[src/rtl/servo_pwm_decoder.sv]
// Servo PWM decoder: measures the high time in ticks, strobes accepted widths or rejected pulses, and flags signal loss.
// Latency: 3 clk input sync, result 1 clk after the synced fall; no backpressure (strobes are fire-and-forget).
module servo_pwm_decoder #(
    parameter int TICK_DIV = 1000,
    parameter int OFFSET   = 50,
    parameter int MAX_HIGH = 400,
    parameter int TIMEOUT  = 2500
) (
    input  logic       clk,
    input  logic       rst,
    input  logic       pwm_in,
    output logic [7:0] pwm_width,
    output logic       width_valid,
    output logic       pulse_error,
    output logic       signal_lost
);

    localparam int PW = (TICK_DIV > 1) ? $clog2(TICK_DIV) : 1;
    localparam int TW = $clog2(TIMEOUT + 1);
    localparam logic [PW-1:0] PRESC_LAST = PW'(TICK_DIV - 1);
    localparam logic [8:0]    HC_OFF     = 9'(OFFSET);
    localparam logic [8:0]    HC_LAST    = 9'(MAX_HIGH - 1);
    localparam logic [8:0]    HC_MAX     = 9'(MAX_HIGH);
    localparam logic [TW-1:0] TO_LIM     = TW'(TIMEOUT);
    localparam logic [TW-1:0] TO_PRE     = TW'(TIMEOUT - 1);

    typedef enum logic [1:0] {
        WAIT_LOW,
        WAIT_RISE,
        HIGH
    } state_t;

    logic          r_sync1, r_sync2, r_hist;
    logic [1:0]    r_settle;
    logic [PW-1:0] r_presc;
    state_t        r_state;
    logic [8:0]    r_hcnt;
    logic [TW-1:0] r_tocnt;
    logic [7:0]    r_width;
    logic          r_valid, r_err, r_lost;

    logic          w_rise, w_fall, w_tick, w_to_clr;
    logic [PW-1:0] w_presc_cur;
    logic [8:0]    w_diff;
    state_t        w_state_nxt;
    logic [8:0]    w_hcnt_nxt;
    logic [7:0]    w_width_nxt;
    logic          w_valid_nxt, w_err_nxt;

    assign w_rise   = r_sync2 & ~r_hist;
    assign w_fall   = ~r_sync2 & r_hist;
    // The rise cycle itself counts as prescaler phase 0, so N*TICK_DIV high cycles hold exactly N ticks.
    assign w_presc_cur = w_rise ? '0 : r_presc;
    assign w_tick      = (w_presc_cur == PRESC_LAST);
    assign w_to_clr    = (r_state == WAIT_RISE) && w_rise;
    assign w_diff      = r_hcnt - HC_OFF;

    // r_settle keeps WAIT_LOW from trusting the zeroed synchronizer right after reset release.
    always_ff @(posedge clk or negedge rst) begin
        if (!rst) begin
            r_sync1  <= 1'b0;
            r_sync2  <= 1'b0;
            r_hist   <= 1'b0;
            r_settle <= 2'd0;
        end else begin
            r_sync1 <= pwm_in;
            r_sync2 <= r_sync1;
            r_hist  <= r_sync2;
            if (!r_settle[1]) begin
                r_settle <= r_settle + 2'd1;
            end
        end
    end

    always_ff @(posedge clk or negedge rst) begin
        if (!rst) begin
            r_presc <= '0;
            r_tocnt <= '0;
            r_lost  <= 1'b1;
        end else begin
            r_presc <= w_tick ? '0 : w_presc_cur + 1'b1;
            if (w_to_clr) begin
                r_tocnt <= '0;
            end else if (w_tick && (r_tocnt != TO_LIM)) begin
                r_tocnt <= r_tocnt + 1'b1;
            end
            if (w_valid_nxt) begin
                r_lost <= 1'b0;
            end else if (!w_to_clr && w_tick && (r_tocnt == TO_PRE)) begin
                r_lost <= 1'b1;
            end
        end
    end

    always_comb begin
        w_state_nxt = r_state;
        w_hcnt_nxt  = r_hcnt;
        w_width_nxt = r_width;
        w_valid_nxt = 1'b0;
        w_err_nxt   = 1'b0;
        case (r_state)
            WAIT_LOW: begin
                if (r_settle[1] && !r_sync2) begin
                    w_state_nxt = WAIT_RISE;
                end
            end
            WAIT_RISE: begin
                if (w_rise) begin
                    w_hcnt_nxt  = '0;
                    w_state_nxt = HIGH;
                end
            end
            HIGH: begin
                // Fall takes priority so a tick landing on the fall is not counted.
                if (w_fall) begin
                    w_state_nxt = WAIT_RISE;
                    if (r_hcnt < HC_OFF) begin
                        w_err_nxt = 1'b1;
                    end else begin
                        w_valid_nxt = 1'b1;
                        w_width_nxt = w_diff[8] ? 8'hFF : w_diff[7:0];
                    end
                end else if (w_tick) begin
                    if (r_hcnt == HC_LAST) begin
                        w_hcnt_nxt  = HC_MAX;
                        w_err_nxt   = 1'b1;
                        w_state_nxt = WAIT_LOW;
                    end else begin
                        w_hcnt_nxt = r_hcnt + 9'd1;
                    end
                end
            end
            default: w_state_nxt = WAIT_LOW;
        endcase
    end

    always_ff @(posedge clk or negedge rst) begin
        if (!rst) begin
            r_state <= WAIT_LOW;
            r_hcnt  <= '0;
            r_width <= '0;
            r_valid <= 1'b0;
            r_err   <= 1'b0;
        end else begin
            r_state <= w_state_nxt;
            r_hcnt  <= w_hcnt_nxt;
            r_width <= w_width_nxt;
            r_valid <= w_valid_nxt;
            r_err   <= w_err_nxt;
        end
    end

    assign pwm_width   = r_width;
    assign width_valid = r_valid;
    assign pulse_error = r_err;
    assign signal_lost = r_lost;

endmodule

[config.mk]
export PLATFORM = ihp-sg13g2
export DESIGN_NAME = servo_pwm_decoder
export DESIGN_NICKNAME = d
export VERILOG_FILES = /design/src/rtl/servo_pwm_decoder.sv
export SDC_FILE = /design/constraint.sdc
export NUM_CORES = 1
export LEC_CHECK = 0
export BUFFER_PORTS_ARGS = -buffer_cell sg13g2_buf_2
export CORE_ASPECT_RATIO = 1.4
export CORE_UTILIZATION = 40
export CTS_CLUSTER_DIAMETER = 50
export CTS_CLUSTER_SIZE = 4
export DETAILED_ROUTE_END_ITERATION = 6
export REMOVE_ABC_BUFFERS = 1
export SLEW_MARGIN = 30
export SYNTH_ARGS = -nofsm -noshare
export SYNTH_HDL_FRONTEND = slang
export SYNTH_SLANG_ARGS = --single-unit
export TNS_END_PERCENT = 30
[constraint.sdc]
create_clock -name clk -period 1.5 [get_ports clk]
set_clock_uncertainty 0.1 [all_clocks]
set_input_delay 0 -clock clk [delete_from_list [all_inputs] [get_ports clk]]
set_output_delay 0 -clock clk [all_outputs]
set_load 0.01 [all_outputs]
[ihp-sg13g2_excerpts/config.mk]
# Excerpt of ihp-sg13g2/config.mk
# The design's config.mk overrides what is set with ?=.
export DONT_USE_CELLS += \
sg13g2_lgcp_1 \
sg13g2_sighold \
sg13g2_slgcp_1 \
sg13g2_dfrbp_2
export IO_PLACER_V ?= Metal2
export IO_PLACER_H ?= Metal3
export CORE_MARGIN ?= 17.5
export PLACE_DENSITY ?= 0.65
export MIN_ROUTING_LAYER    ?= Metal2
export MAX_ROUTING_LAYER    ?= Metal5
[ihp-sg13g2_excerpts/tech.lef]
# Excerpt of ihp-sg13g2/lef/sg13g2_tech.lef
LAYER Metal1
  TYPE ROUTING ;
  DIRECTION HORIZONTAL ;
  PITCH 0.42 ;
  WIDTH 0.16 ;
END Metal1
LAYER Metal2
  TYPE ROUTING ;
  DIRECTION VERTICAL ;
  PITCH 0.48 ;
  WIDTH 0.20 ;
END Metal2
LAYER Metal3
  TYPE ROUTING ;
  DIRECTION HORIZONTAL ;
  PITCH 0.42 ;
  WIDTH 0.20 ;
END Metal3
LAYER Metal4
  TYPE ROUTING ;
  DIRECTION VERTICAL ;
  PITCH 0.48 ;
  WIDTH 0.20 ;
END Metal4
LAYER Metal5
  TYPE ROUTING ;
  DIRECTION HORIZONTAL ;
  PITCH 0.42 ;
  WIDTH 0.20 ;
END Metal5
# Excerpt of ihp-sg13g2/lef/sg13g2_stdcell.lef
SITE CoreSite
  CLASS CORE ;
  SIZE 0.48 BY 3.78 ;
END CoreSite
[ihp-sg13g2_excerpts/setRC.tcl]
# Excerpt of ihp-sg13g2/setRC.tcl
# Resistance in kohm and capacitance in pF, per um of wire. Final timing uses extracted values instead.
set_layer_rc -layer Metal2 -resistance 2.53519E-03 -capacitance 1.69121E-04
set_layer_rc -layer Metal3 -resistance 1.54329E-03 -capacitance 1.82832E-04
set_layer_rc -layer Metal4 -resistance 6.31424E-04 -capacitance 1.66454E-04
set_layer_rc -layer Metal5 -resistance 6.84051E-04 -capacitance 8.57431E-05
set_wire_rc -signal -resistance 2.07259E-03 -capacitance 1.73072E-04
set_wire_rc -clock -resistance 2.48603E-03 -capacitance 1.44812E-04
[ihp-sg13g2_excerpts/cells.lib]
/* An excerpt, not the whole library; the values are those that the flow read. It holds, for a
   selection of cell families, the type with the most instances after synthesis (run 1). Some cells
   of the worst setup path after synthesis (run 1) are included. Some of that path's arcs have their
   delay table, with only the index points near the path's slews and loads. Other cells, attributes
   and tables are omitted. */
/* ihp-sg13g2/lib/sg13g2_stdcell_typ_1p20V_25C.lib */
library (sg13g2_stdcell_typ_1p20V_25C) {
  delay_model : table_lookup;
  capacitive_load_unit (1,pf);
  leakage_power_unit : "1pW";
  time_unit : "1ns";
  voltage_unit : "1V";
  input_threshold_pct_fall : 50;
  input_threshold_pct_rise : 50;
  nom_temperature : 25;
  nom_voltage : 1.2;
  output_threshold_pct_fall : 50;
  output_threshold_pct_rise : 50;
  slew_lower_threshold_pct_fall : 20;
  slew_lower_threshold_pct_rise : 20;
  slew_upper_threshold_pct_fall : 80;
  slew_upper_threshold_pct_rise : 80;
  operating_conditions (sg13g2_stdcell_typ_1p20V_25C) {
    process : 1;
    temperature : 25;
    voltage : 1.2;
  }
  lu_table_template (TIMING_DELAY_7x7ds1) {
    variable_1 : input_net_transition;
    variable_2 : total_output_net_capacitance;
  }
  cell (sg13g2_dfrbpq_1) {
    area : 48.9888;
    cell_leakage_power : 510.516;
    pin (Q) {
      direction : "output";
      function : "IQ";
      timing () {
        related_pin : "CLK";
        timing_sense : non_unate;
        timing_type : rising_edge;
        cell_rise (TIMING_DELAY_7x7ds1) {
          index_1 ("0.0186, 0.0966, 0.174");
          index_2 ("0.001, 0.0234, 0.039");
          values ( \
            "0.156312, 0.221556, 0.264872", \
            "0.193883, 0.259702, 0.303134", \
            "0.219552, 0.28525, 0.328671" \
          );
        }
      }
    }
    pin (CLK) {
      direction : "input";
      capacitance : 0.00276968;
    }
    pin (D) {
      direction : "input";
      capacitance : 0.00141962;
    }
    pin (RESET_B) {
      direction : "input";
      capacitance : 0.00508666;
    }
    ff (IQ,IQN) {
      clear : "RESET_B'";
      clocked_on : "CLK";
      next_state : "D";
    }
  }
  cell (sg13g2_nand3_1) {
    area : 9.072;
    pin (Y) {
      direction : "output";
      function : "!(A*B*C)";
      timing () {
        related_pin : "B";
        timing_sense : negative_unate;
        timing_type : combinational;
        cell_fall (TIMING_DELAY_7x7ds1) {
          index_1 ("0.0186, 0.0966, 0.174, 0.3294");
          index_2 ("0.001, 0.0234");
          values ( \
            "0.0533148, 0.188643", \
            "0.0793009, 0.223065", \
            "0.0964369, 0.254611", \
            "0.119542, 0.308527" \
          );
        }
      }
    }
    pin (A) {
      direction : "input";
      capacitance : 0.00287977;
    }
    pin (B) {
      direction : "input";
      capacitance : 0.00300949;
    }
    pin (C) {
      direction : "input";
      capacitance : 0.00297917;
    }
  }
  cell (sg13g2_nor2_1) {
    area : 7.2576;
    cell_leakage_power : 82.9235;
    pin (Y) {
      direction : "output";
      function : "!(A+B)";
    }
    pin (A) {
      direction : "input";
      capacitance : 0.00304068;
    }
    pin (B) {
      direction : "input";
      capacitance : 0.00291906;
    }
  }
  cell (sg13g2_nor3_2) {
    area : 16.3296;
    pin (Y) {
      direction : "output";
      function : "!(A+B+C)";
      timing () {
        related_pin : "C";
        timing_sense : negative_unate;
        timing_type : combinational;
        cell_rise (TIMING_DELAY_7x7ds1) {
          index_1 ("0.0966, 0.174");
          index_2 ("0.001, 0.0468, 0.078");
          values ( \
            "0.0695274, 0.282839, 0.420789", \
            "0.0837911, 0.313448, 0.451341" \
          );
        }
      }
    }
    pin (A) {
      direction : "input";
      capacitance : 0.00575969;
    }
    pin (B) {
      direction : "input";
      capacitance : 0.0057518;
    }
    pin (C) {
      direction : "input";
      capacitance : 0.00557185;
    }
  }
  cell (sg13g2_nor4_1) {
    area : 10.8864;
    pin (Y) {
      direction : "output";
      function : "!(A+B+C+D)";
      timing () {
        related_pin : "B";
        timing_sense : negative_unate;
        timing_type : combinational;
        cell_rise (TIMING_DELAY_7x7ds1) {
          index_1 ("0.174, 0.3294, 0.6408");
          index_2 ("0.001, 0.0234");
          values ( \
            "0.152795, 0.425111", \
            "0.176436, 0.465207", \
            "0.20601, 0.536736" \
          );
        }
      }
    }
    pin (A) {
      direction : "input";
      capacitance : 0.00298675;
    }
    pin (B) {
      direction : "input";
      capacitance : 0.003003;
    }
    pin (C) {
      direction : "input";
      capacitance : 0.00297233;
    }
    pin (D) {
      direction : "input";
      capacitance : 0.00283259;
    }
  }
  cell (sg13g2_o21ai_1) {
    area : 9.072;
    pin (Y) {
      direction : "output";
      function : "!((A1+A2)*B1)";
      timing () {
        related_pin : "A2";
        timing_sense : negative_unate;
        timing_type : combinational;
        cell_fall (TIMING_DELAY_7x7ds1) {
          index_1 ("0.0966, 0.174, 0.3294");
          index_2 ("0.001, 0.0234");
          values ( \
            "0.0625656, 0.168741", \
            "0.0752713, 0.197652", \
            "0.0903018, 0.244209" \
          );
        }
      }
    }
    pin (A1) {
      direction : "input";
      capacitance : 0.00337155;
    }
    pin (A2) {
      direction : "input";
      capacitance : 0.0033406;
    }
    pin (B1) {
      direction : "input";
      capacitance : 0.00320963;
    }
  }
  cell (sg13g2_xor2_1) {
    area : 14.5152;
    cell_leakage_power : 184.817;
    pin (X) {
      direction : "output";
      function : "(A^B)";
    }
    pin (A) {
      direction : "input";
      capacitance : 0.00574527;
    }
    pin (B) {
      direction : "input";
      capacitance : 0.00513561;
    }
  }
}
* Use of the excerpt's cells after synthesis (run 1)
** Cells by type
- dfrbpq_1 :: number 49, total area 2400.5 um^2
- nor2_1 :: number 27, total area 196.0 um^2
- xor2_1 :: number 18, total area 261.3 um^2
- o21ai_1 :: number 14, total area 127.0 um^2
- nand3_1 :: number 12, total area 108.9 um^2
- nor4_1 :: number 4, total area 43.5 um^2
- nor3_2 :: number 2, total area 32.7 um^2
- other types (21) :: number 124, total area 1190.0 um^2
- all cells :: number 250, total area 4359.8 um^2

* Cell delays on the worst setup path before layout (run 1)
No wires, ideal clock.
** Start of the path
- Kind :: register to register
- Clock arrival at the launching flip-flop :: 0.0000 ns
** Arc by arc
- dfrbpq_1 :: timing arc CLK -> Q, edges rise -> rise, input transition 0.0000 ns, fanout 5, load 0.0180 pF, cell delay 0.1966 ns
- nand3_1 :: timing arc B -> Y, edges rise -> fall, input transition 0.0822 ns, fanout 5, load 0.0173 pF, cell delay 0.1782 ns
- nor3_2 :: timing arc C -> Y, edges fall -> rise, input transition 0.1659 ns, fanout 8, load 0.0234 pF, cell delay 0.1937 ns
- nand3_1 :: timing arc B -> Y, edges rise -> fall, input transition 0.1943 ns, fanout 6, load 0.0196 pF, cell delay 0.2342 ns
- nor4_1 :: timing arc B -> Y, edges fall -> rise, input transition 0.2062 ns, fanout 1, load 0.0035 pF, cell delay 0.1888 ns
- o21ai_1 :: timing arc A2 -> Y, edges rise -> fall, input transition 0.1347 ns, fanout 1, load 0.0014 pF, cell delay 0.0710 ns
** End of the path
- Data arrival time :: 1.0625 ns
- Data required time :: 1.2742 ns
- Path slack :: 0.2116 ns

==> results by group, run 1 <==
Placement
  • Inst Count DP: 285
  • Pre-CTS setup slack: 101 ps
  • Port bufs: 13
  • RePlAce Congestion: 0.454
  • Final HPWL DP: 5.04 mm

Worst hold path
  • Hold_sp: r_sync1
  • Hold WC Path Type: flop to flop
  • WHS Path Cells: 0
  • WHS Endpoint: r_sync2

Worst setup path
  • Crit path cell chain: nand4_1 -> nor3_2 -> buf_8 -> buf_8 -> buf_1 -> nand4_1 -> xor2_1 -> nor2_1
  • CP peak stage delay: 210 ps
  • Flop2flop setup slack: 120 ps
  • CP Data Required Time: 1520 ps
  • CP delay by family, top: simple AND/OR/NAND/NOR gates
  • Crit path buf inv count: 3
  • Worst-path maximum fanout: 8
  • FF-to-FF End: r_hcnt[4]
  • CP max stage cell: dfrbpq_1
  • Critical path class: flop to flop
  • Reg2reg start: r_presc[9]
  • Crit end category: flop
  • Worst R2R Path Depth: 8
  • CP Data Arrival Time: 1400 ps
  • Startpoint types: flop

GRT
  • Grt Metal4 use: 0%
  • Initial antenna violation count: 0
  • Gr ovfl total: 0
  • GR Util Metal2: 14.1%
  • First-pass GRT wire length: 11.1 mm
  • GR peak layer: Metal2
  • Metal3 Usage GRT: 7.00%
  • Total GRT Usage: 5.06%
  • Vias in the first global route: 1847
  • Largest net degree at the start of global routing: 9

Power
  • Leak: 377 nW
  • Pwr dens: 512 nW/um^2
  • VDD IR max: 3.70 mV

Layout
  • Number of fill cells in the layout: 633
  • Antenna cells: 0
  • Share of cells above drive strength 1: 10.5%
  • Post-route insts no fill: 306
  • Final core utilization: 46.2%
  • Layout overhead on the synthesized area: 12.6%
  • Final nets: 304

Route
  • DR WL Metal4: 160 um
  • Vias: 1843
  • Routed wire length: 6.71 mm
  • WL/cell: 21.9 um
  • Metal3 WL: 2.54 mm
  • Initial DRC Count: 115
  • Detailed Routing Iterations Pass 1: 4
  • Vias per Instance: 6.02
  • Antenna Violating Nets Remaining: 0
  • DR DRC count: 0
  • WL Metal2: 4.01 mm

Logic synthesis
  • Mux cell area share after synthesis: 0.832%
  • Synth Warn #: 1
  • Syn_area_per_cell: 17.4 sq um
  • Most instantiated library cell after synthesis: dfrbpq_1
  • Syn Inst Count: 250
  • Compound-Gate Fraction of Synth Area: 7.11%
  • Xor/xnor share of the synthesized area: 8.32%
  • Post-synthesis cell type count: 28
  • Top FF cell, synth: dfrbpq_1
  • Simple-Gate Fraction of Synth Area: 25.2%
  • Top cells by count, synth: dfrbpq_1 (49), nor2_1 (27), xor2_1 (18), nand4_1 (17), o21ai_1 (14)
  • Yosys top cell area share: 55.1%
  • Synth area leaders: dfrbpq_1 (55%), xor2_1 (6.0%), nor2_1 (4.5%), nand4_1 (4.2%), o21ai_1 (2.9%)
  • Seq/Total Area, Yosys: 55.1%
  • Main combinational cell family by area after synthesis: simple AND/OR/NAND/NOR gates
  • Synth Register Bits: 49
  • Synth area leader: dfrbpq_1
  • Post-synth design cell area: 4360 sq um

Floorplan
  • Cell Rows: 32
  • Die area: 19500 sq um
  • # IOs: 14
  • Starting Density: 41.0%
  • Chip Width: 123 um
  • N_taps: 0
  • Chip height: 159 um
  • Core Box Area: 10600 sq um

STA
  • Hold Slack: 97.4 ps
  • Setup violators final: 0
  • Max-fanout violation count: 0
  • Slew Limit Fails: 0
  • Setup repair after global routing missed its margin: false
  • Max-slew headroom: 88.9%
  • Minimum clock period: 1380 ps
  • Max Fclk: 0.724 GHz
  • Final hold violations: 0
  • Ratio of final minimum period to clock period: 92.1%
  • Worst setup margin: 119 ps
  • Worst Tran Pin Value: 279 ps
  • Setup_tns: 0 ps

Flow run
  • Max-Cap Viols: 0

Clock tree
  • H-tree Lvls: 3
  • Clock Latency Late Sink: 240 ps
  • TritonCTS Buffers: 9
  • Root Buffer Master: buf_4
  • TritonCTS clock tree: done
  • Register clock-pin slew on the reported worst setup and hold paths: 50 ps
  • CTS Sinks: 49
  • Clock Path Buffers: 2

Run status
  • Outcome: complete, no violations
==> flip-flops by register name, indices dropped and copies added, names as in the netlist, 2 cells and up <==
| register | cells |
|---|---|
| r_hcnt | 9 |
| pwm_width | 8 |
| r_state | 2 |
| r_presc | 10 |
| r_tocnt | 12 |
| r_settle | 2 |
==> routing by layer <==
layer	share of wire (%)	vias up
Metal2	60	794
Metal3	38	37
Metal4	2.4	0
Metal5	0	-
Metal1	-	1012
==> how the worst max path moves through the flow <==
stage,startpoint,end,cells past startpoint
2_1_floorplan,r_presc[0],r_tocnt[4],5
3_3_place_gp,r_presc[0],r_hcnt[4],7
3_5_place_dp,r_presc[6],r_hcnt[3],8
4_1_cts,r_presc[6],r_hcnt[3],8
5_1_grt,r_presc[7],r_hcnt[4],8
6_report,r_presc[9],r_hcnt[4],8
==> stage by stage <==
step | power, mW | instance area (sq um)
floorplan | 1.95 | 4280
global placement | 2.00 | 4660
detailed placement | 2.00 | 4660
CTS | 2.53 | 4860
global route | 2.59 | 4910
finish | 2.51 | 4910
==> layout make-up <==
cell class / count / area (sq um) / share of cell area (%)
clock buffer: 9 / 131 / 2.66
clock inverter: 7 / 38.1 / 0.776
inverter: 13 / 70.8 / 1.44
multi-input combinational: 177 / 1810 / 36.8
sequential: 49 / 2410 / 49.0
timing repair buffer: 51 / 455 / 9.28
==> cells by family (layout without fill, tap and decap cells) <==
family	Yosys count	in the layout
buffers and inverters	24	80
XOR/XNOR	25	25
multiplexers	2	2
AO/OA/AOI/OAI	32	32
AND/OR/NAND/NOR	118	118
flip-flops	49	49
==> power by group <==
| part | internal [mW] | total, mW | switching, mW |
|---|---|---|---|
| combinational | 0.0529 | 0.131 | 0.0780 |
| sequential | 1.82 | 1.86 | 0.0352 |
| clock | 0.235 | 0.528 | 0.292 |
| total | 2.11 | 2.51 | 0.405 |
==> cells in the final DEF, fill, tap and decap left out, types with 8 or more instances in the layout <==
master    count
nand4_1      17
inv_1        20
and2_1        8
buf_1        31
xor2_1       18
o21ai_1      14
nand3_1      12
nand2_1      10
dfrbpq_1     46
buf_4        10
nor2_1       27
nor3_1       13
a21oi_1      10
buf_2        15
==> timing repair <==
| action | CTS | global route |
|---|---|---|
| endpoints found under the hold margin | 2 | 0 |
| setup buffers | 0 | 3 |
| setup endpoints to repair | 0 | 6 |
| gates resized for setup | 0 | 5 |
| hold buffers | 2 | 0 |
Note: power is estimated with default switching activity, not from simulation.
==> run 2: changes to the inputs <==
--- a/config.mk
+++ b/config.mk
@@ -5,6 +5,7 @@
 export SDC_FILE = /design/constraint.sdc
 export NUM_CORES = 1
 export LEC_CHECK = 0
+export ABC_AREA = 1
 export BUFFER_PORTS_ARGS = -buffer_cell sg13g2_buf_2
 export CORE_ASPECT_RATIO = 1.4
 export CORE_UTILIZATION = 40
==> run 2 against run 1 <==
  * Wire length increased by 1.3%
  * Via count increased by 11%
  * First-iteration DRC count decreased by 15%
  * Combinational power grew 72%
  * Area after synthesis increased by 2.9%
  * Non-clock buffer count down 9
  * Fmax fell by 1.3%
  * Sequential power about the same
  * Critical endpoint is now r_state[0]
  * Largest power group unchanged
==> results by group, run 2 <==
Layout
  • Max FFs per register: 12 (unchanged)
  • Antenna cells: 0 (unchanged)
  • Final nets: 352 (+16%)
  • Most common cell after layout, fill and taps aside: dfrbpq_1
  • Share of cells above drive strength 1: 14.1% (+3.7 points)
  • Most frequent cells in the layout: dfrbpq_1 (48), nor2_1 (44), nand2_1 (42), inv_1 (40), nor3_1 (24)
  • Largest register by flop count: r_tocnt
  • Top Registers: r_tocnt x12, r_presc x10, r_hcnt x9
  • Layout overhead on the synthesized area: 11.7%
  • Post-route insts no fill: 354 (+16%)

Worst setup path
  • CP Data Arrival Time: 1400 ps (about the same)
  • Critical path class: flop to flop
  • Flop2flop setup slack: 100 ps (-20 ps)
  • Worst-path maximum fanout: 6 (-2)
  • Startpoint types: flop
  • Crit end category: flop
  • CP Data Required Time: 1500 ps (-20 ps)

Power
  • Total power: 2.63 mW (+4.8%)
  • Leak: 374 nW (-0.79%)
  • Pwr dens: 526 nW/um^2 (+2.6%)
  • VDD IR max: 3.55 mV (-4.1%)

Route
  • Vias: 2048 (+11%)
  • Initial DRC Count: 98 (-15%)
  • WL/cell: 19.2 um (-12%)
  • Vias per Instance: 5.79 (-3.9%)
  • DR DRC count: 0 (unchanged)
  • Routed wire length: 6.80 mm (+1.3%)
  • Detailed Routing Iterations Pass 1: 4 (unchanged)
  • Antenna Violating Nets Remaining: 0 (unchanged)

Placement
  • RePlAce Congestion: 0.454 (unchanged)
  • Inst Count DP: 332 (+16%)
  • Final HPWL DP: 5.22 mm (+3.6%)
  • Port bufs: 13 (unchanged)

STA
  • Max-slew headroom: 91.5% (+2.6 points)
  • Final hold violations: 0 (unchanged)
  • Worst Tran Pin Value: 214 ps (-65.5 ps)
  • Setup_tns: 0 ps (unchanged)
  • Slew Limit Fails: 0 (unchanged)
  • Setup violators final: 0 (unchanged)
  • Ratio of final minimum period to clock period: 93.3% (+1.2 points)
  • Hold Slack: 109 ps (+11.9 ps)
  • Max Fclk: 0.714 GHz (-1.3%)
  • Setup repair after global routing missed its margin: true
  • Max-fanout violation count: 0 (unchanged)
  • Minimum clock period: 1400 ps (+18.6 ps)

Logic synthesis
  • Most instantiated library cell after synthesis: dfrbpq_1
  • Synth Warn #: 1 (unchanged)
  • Synth Register Bits: 49 (unchanged)
  • Seq/Total Area, Yosys: 53.5% (-1.5 points)
  • Yosys top cell area share: 53.5% (-1.5 points)
  • Top FF cell, synth: dfrbpq_1
  • Syn_area_per_cell: 15.1 sq um (-13%)
  • Synth area leaders: dfrbpq_1 (54%), nor2_1 (7.1%), nand2_1 (7.0%), nor3_1 (5.3%), nand3_1 (4.4%)
  • Synth area leader: dfrbpq_1
  • Syn Inst Count: 297 (+19%)
  • Post-synth design cell area: 4490 sq um (+2.9%)
  • Top cells by count, synth: dfrbpq_1 (49), nor2_1 (44), nand2_1 (43), inv_1 (33), nor3_1 (26)
  • Post-synthesis cell type count: 22 (-21%)

GRT
  • Initial antenna violation count: 0 (unchanged)
  • Total GRT Usage: 5.11% (+0.045 points)
  • Gr ovfl total: 0 (unchanged)
  • First-pass GRT wire length: 11.9 mm (+7.3%)
  • Vias in the first global route: 2042 (+11%)
  • Largest net degree at the start of global routing: 9 (unchanged)

Flow run
  • Max-Cap Viols: 0 (unchanged)

Worst hold path
  • Hold WC Path Type: flop to flop

Clock tree
  • TritonCTS Buffers: 9 (unchanged)
  • Clock Path Buffers: 2 (unchanged)
  • Register clock-pin slew on the reported worst setup and hold paths: 50 ps (about the same)
  • Clock Latency Late Sink: 230 ps (about the same)
  • Root Buffer Master: buf_4
  • TritonCTS clock tree: done
  • H-tree Lvls: 3 (unchanged)
  • CTS Sinks: 49 (unchanged)

Floorplan
  • Core Box Area: 10700 sq um (+1.1%)
  • # IOs: 14 (unchanged)
  • Die area: 20000 sq um (+2.1%)
  • N_taps: 0 (unchanged)
  • Cell Rows: 32 (unchanged)
  • Chip Width: 124 um (+1.0%)
  • Chip height: 160 um (+1.1%)
  • Starting Density: 41.8% (+0.72 points)

Run status
  • Outcome: complete, no violations
==> run 2: power breakdown <==
part	internal, mW	total (mW)	switching (mW)
clock	0.235	0.523	0.287
combinational	0.0833	0.225	0.142
sequential	1.85	1.89	0.0393
==> run 2: per-stage QoR <==
step	setup slack [ps]	utilization, %	area (sq um)
after floorplan	157	-	4460
after CTS	14.6	46.1	4950
after global routing	-25.9	46.7	5010
final	100	46.7	5010
after global placement	102	44.2	4740
after detailed placement	43.8	44.2	4750
==> run 2: final cells by class <==
| class | count | area [sq um] |
|---|---|---|
| Clock buffer | 9 | 131 |
| Timing Repair Buffer | 42 | 361 |
| Fill cell | 656 | 5730 |
| Sequential cell | 49 | 2400 |
| Multi-Input combinational cell | 209 | 1850 |
| Inverter | 38 | 227 |
| Clock inverter | 7 | 38.1 |
==> run 2: worst paths after layout <==
| check | from | to | depth (start not counted) |
|---|---|---|---|
| worst max-delay path | r_sync2 | r_state[0] | 10 |
| worst min-delay path | r_sync1 | r_sync2 | 0 |
| worst max register to register | r_sync2 | r_state[0] | 10 |
| worst min register to register | r_sync1 | r_sync2 | 0 |
| max in group asynchronous | rst | r_hcnt[6] | 5 |
| min in group asynchronous | rst | r_sync2 | 2 |
==> run 2: timing repair <==
item                                    CTS  global route
hold endpoints to repair                  4             0
setup buffers                             0             4
hold buffers                              2             0
resized for setup                         0             6
endpoints found under the setup margin    0            25
==> run 2: cells by family (layout without fill, tap and decap cells) <==
kind of cell	Yosys count	in the layout	share of synthesized area [%]
and+or+nand+nor	167	167	31.6
DFF	49	49	53.5
buffers and inverters	39	96	5.58
AOI/OAI and AO/OA	36	36	7.40
xor gates and xnor gates	6	6	1.94
==> run 2: worst max-delay path, stage by stage (launching register included) <==
cell      delay, ps
dfrbpq_2        220
inv_4            30
nor2_2           60
nor3_2          160
nand2b_2         90
nor2_2          140
buf_2           140
nand3_1         110
nand2_1          80
nand2_1          60
o21ai_1          90
==> run 2: layer usage <==
layer   GRT usage (%)  wire length [um]  share of wire (%)
Metal5              0                 0                  0
Metal4              0               250                3.7
Metal3           7.25              2670                 39
Metal2           14.0              3880                 57
==> run 3: changes to the inputs <==
==> constraint.sdc (replaced) <==
create_clock -name clk -period 1.5 [get_ports clk]
set_clock_uncertainty 0.1 [all_clocks]
set_input_delay 0.3 -clock clk [delete_from_list [all_inputs] [get_ports clk]]
set_output_delay 0.3 -clock clk [all_outputs]
set_load 0.01 [all_outputs]
==> run 3 against run 2 <==
  * Wire length increased by 3.9%
  * Utilization decreased by 0.30 points
  * Worst hold slack got worse by 56 ps
==> results by group, run 3 (synthesis gave the netlist of run 2 again) <==
Floorplan
  • Chip Width: 124 um (unchanged)
  • Core Box Area: 10700 sq um (unchanged)
  • N_taps: 0 (unchanged)
  • # IOs: 14 (unchanged)
  • Die area: 20000 sq um (unchanged)
  • Cell Rows: 32 (unchanged)
  • Starting Density: 41.8% (unchanged)
  • Chip height: 160 um (unchanged)

Clock tree
  • TritonCTS Buffers: 9 (unchanged)
  • Hold Buf Count CTS: 0 (-2)
  • Root Buffer Master: buf_4
  • H-tree Lvls: 3 (unchanged)
  • Clock Path Buffers: 2 (unchanged)
  • CTS Sinks: 49 (unchanged)
  • TritonCTS clock tree: done
  • Clock Latency Late Sink: 230 ps (about the same)
  • Register clock-pin slew on the reported worst setup and hold paths: 50 ps (about the same)

STA
  • Ratio of final minimum period to clock period: 91.5% (-1.8 points)
  • Setup violators final: 0 (unchanged)
  • Max Fclk: 0.728 GHz (+1.9%)
  • Max-fanout violation count: 0 (unchanged)
  • Worst Tran Pin Value: 214 ps (+0.464 ps)
  • Final hold violations: 0 (unchanged)
  • Max-slew headroom: 91.5% (about the same)
  • Minimum clock period: 1370 ps (-26.4 ps)
  • Hold Slack: 53.7 ps (-55.6 ps)
  • Slew Limit Fails: 0 (unchanged)

Power
  • VDD IR max: 4.78 mV (+35%)
  • Leak: 370 nW (-1.1%)
  • Pwr dens: 531 nW/um^2 (+1.0%)

Worst setup path
  • Crit end category: flop
  • Worst-path maximum fanout: 7 (+1)
  • CP Data Arrival Time: 1390 ps (about the same)
  • Critical path class: flop to flop
  • CP Data Required Time: 1520 ps (+20 ps)
  • Startpoint types: flop

Route
  • WL Metal2: 3.99 mm (+3.0%)
  • DR DRC count: 0 (unchanged)
  • Antenna Violating Nets Remaining: 0 (unchanged)
  • Metal3 WL: 2.80 mm (+4.9%)
  • WL/cell: 20.2 um (+5.4%)
  • Routed wire length: 7.06 mm (+3.9%)
  • Top routing layer in use: Metal4
  • Vias: 2050 (+0.098%)
  • Vias per Instance: 5.87 (+1.5%)
  • Initial DRC Count: 209 (+110%)
  • Detailed Routing Iterations Pass 1: 4 (unchanged)
  • DR WL Metal4: 266 um (+6.4%)

Layout
  • Number of fill cells in the layout: 690 (+5.2%)
  • Most frequent cells in the layout: dfrbpq_1 (47), nor2_1 (44), nand2_1 (42), inv_1 (40), nor3_1 (23)
  • Final core utilization: 46.4% (-0.30 points)
  • Layout overhead on the synthesized area: 11.0%
  • Largest register by flop count: r_tocnt
  • Final nets: 347 (-1.4%)
  • Seq. cell area: 2400 sq um (about the same)
  • Share of cells above drive strength 1: 16.0% (+1.9 points)
  • Max FFs per register: 12 (unchanged)
  • Top Registers: r_tocnt x12, r_presc x10, r_hcnt x9
  • Area occupied by multi-input gates: 1860 sq um (+0.39%)
  • Most common cell after layout, fill and taps aside: dfrbpq_1
  • Antenna cells: 0 (unchanged)

Flow run
  • Max-Cap Viols: 0 (unchanged)

Placement
  • Port bufs: 13 (unchanged)
  • RePlAce Congestion: 0.453 (-0.11%)
  • Final HPWL DP: 5.40 mm (+3.3%)

GRT
  • Initial antenna violation count: 0 (unchanged)
  • First-pass GRT wire length: 11.9 mm (-0.24%)
  • Total GRT Usage: 5.27% (+0.17 points)
  • Gr ovfl total: 0 (unchanged)
  • Largest net degree at the start of global routing: 9 (unchanged)
  • Vias in the first global route: 2027 (-0.73%)

Worst hold path
  • Hold WC Path Type: input pin to flop

Run status
  • Outcome: complete, no violations
==> run 3: cell types whose count changed in the layout (fill, tap and decap cells not counted) <==
| cell | previous run | this run |
|---|---|---|
| dfrbpq_2 | 1 | 2 |
| buf_2 | 17 | 20 |
| nor3_1 | 24 | 23 |
| nor3_2 | 5 | 6 |
| buf_4 | 10 | 11 |
| buf_1 | 22 | 15 |
| dfrbpq_1 | 48 | 47 |
| dlygate4sd3_1 | 2 | 0 |
==> run 3: cell type report <==
cell class | count | area share, %
clock buffers | 9 | 2.62
clock inverters | 7 | 0.765
inverters | 38 | 4.56
flip-flops and latches | 49 | 48.3
repair buffers | 37 | 6.41
multi-input cells | 209 | 37.4
==> run 3: worst max-delay path, cell delays in order, from the launching register on <==
cell and delay (ps):
dfrbpq_2 220, inv_4 30, nor2_2 60, nor3_2 140, nand2b_2 80, nor2_2 110
buf_2 120, nand2_2 110, nand2_1 90, nand2_1 60, nand2_1 40, nand2_1 40
nor2_1 50
==> run 3: where the power goes <==
group / switching, mW / internal (mW)
logic: 0.147 / 0.0827
registers: 0.0403 / 1.85
clock network: 0.291 / 0.235
==> run 3: metrics by stage <==
stage / area, sq um / total power [mW] / setup WS, ps / TNS, ps / cells
detailed placement: 4750 / 2.13 / 26.4 / 0 / 331
floorplan: 4460 / 2.04 / 157 / 0 / 296
global route: 4980 / 2.75 / -0.561 / -0.561 / 349
finish: 4980 / 2.64 / 127 / 0 / 349
global placement: 4750 / 2.13 / 71.9 / 0 / 331
CTS: 4930 / 2.66 / 29.1 / 0 / 348
==> run 3: repair_timing <==
action	4_1_cts	5_1_grt
pin swaps	1	1
setup buffers	1	1
endpoints found under the setup margin	1	22
gates resized for setup	0	10
==> run 3: worst paths after layout <==
check | slack (ps) | depth (start not counted) | to | start
worst min-delay path | 50 | 1 | r_sync1 | pwm_in
max in group asynchronous | 740 | 3 | r_presc[6] | rst
min in group asynchronous | 220 | 1 | pwm_width[0] | rst
worst max register to register | 130 | 12 | r_tocnt[10] | r_sync2
worst min register to register | 100 | 0 | r_sync2 | r_sync1
worst max-delay path | 130 | 12 | r_tocnt[10] | r_sync2
==> run 3: layer usage <==
layer | vias to the layer above | GRT usage, %
Metal4 | 0 | 0.187
Metal2 | 892 | 14.4
Metal1 | 1106 | -
Metal3 | 52 | 7.42
Metal5 | - | 0
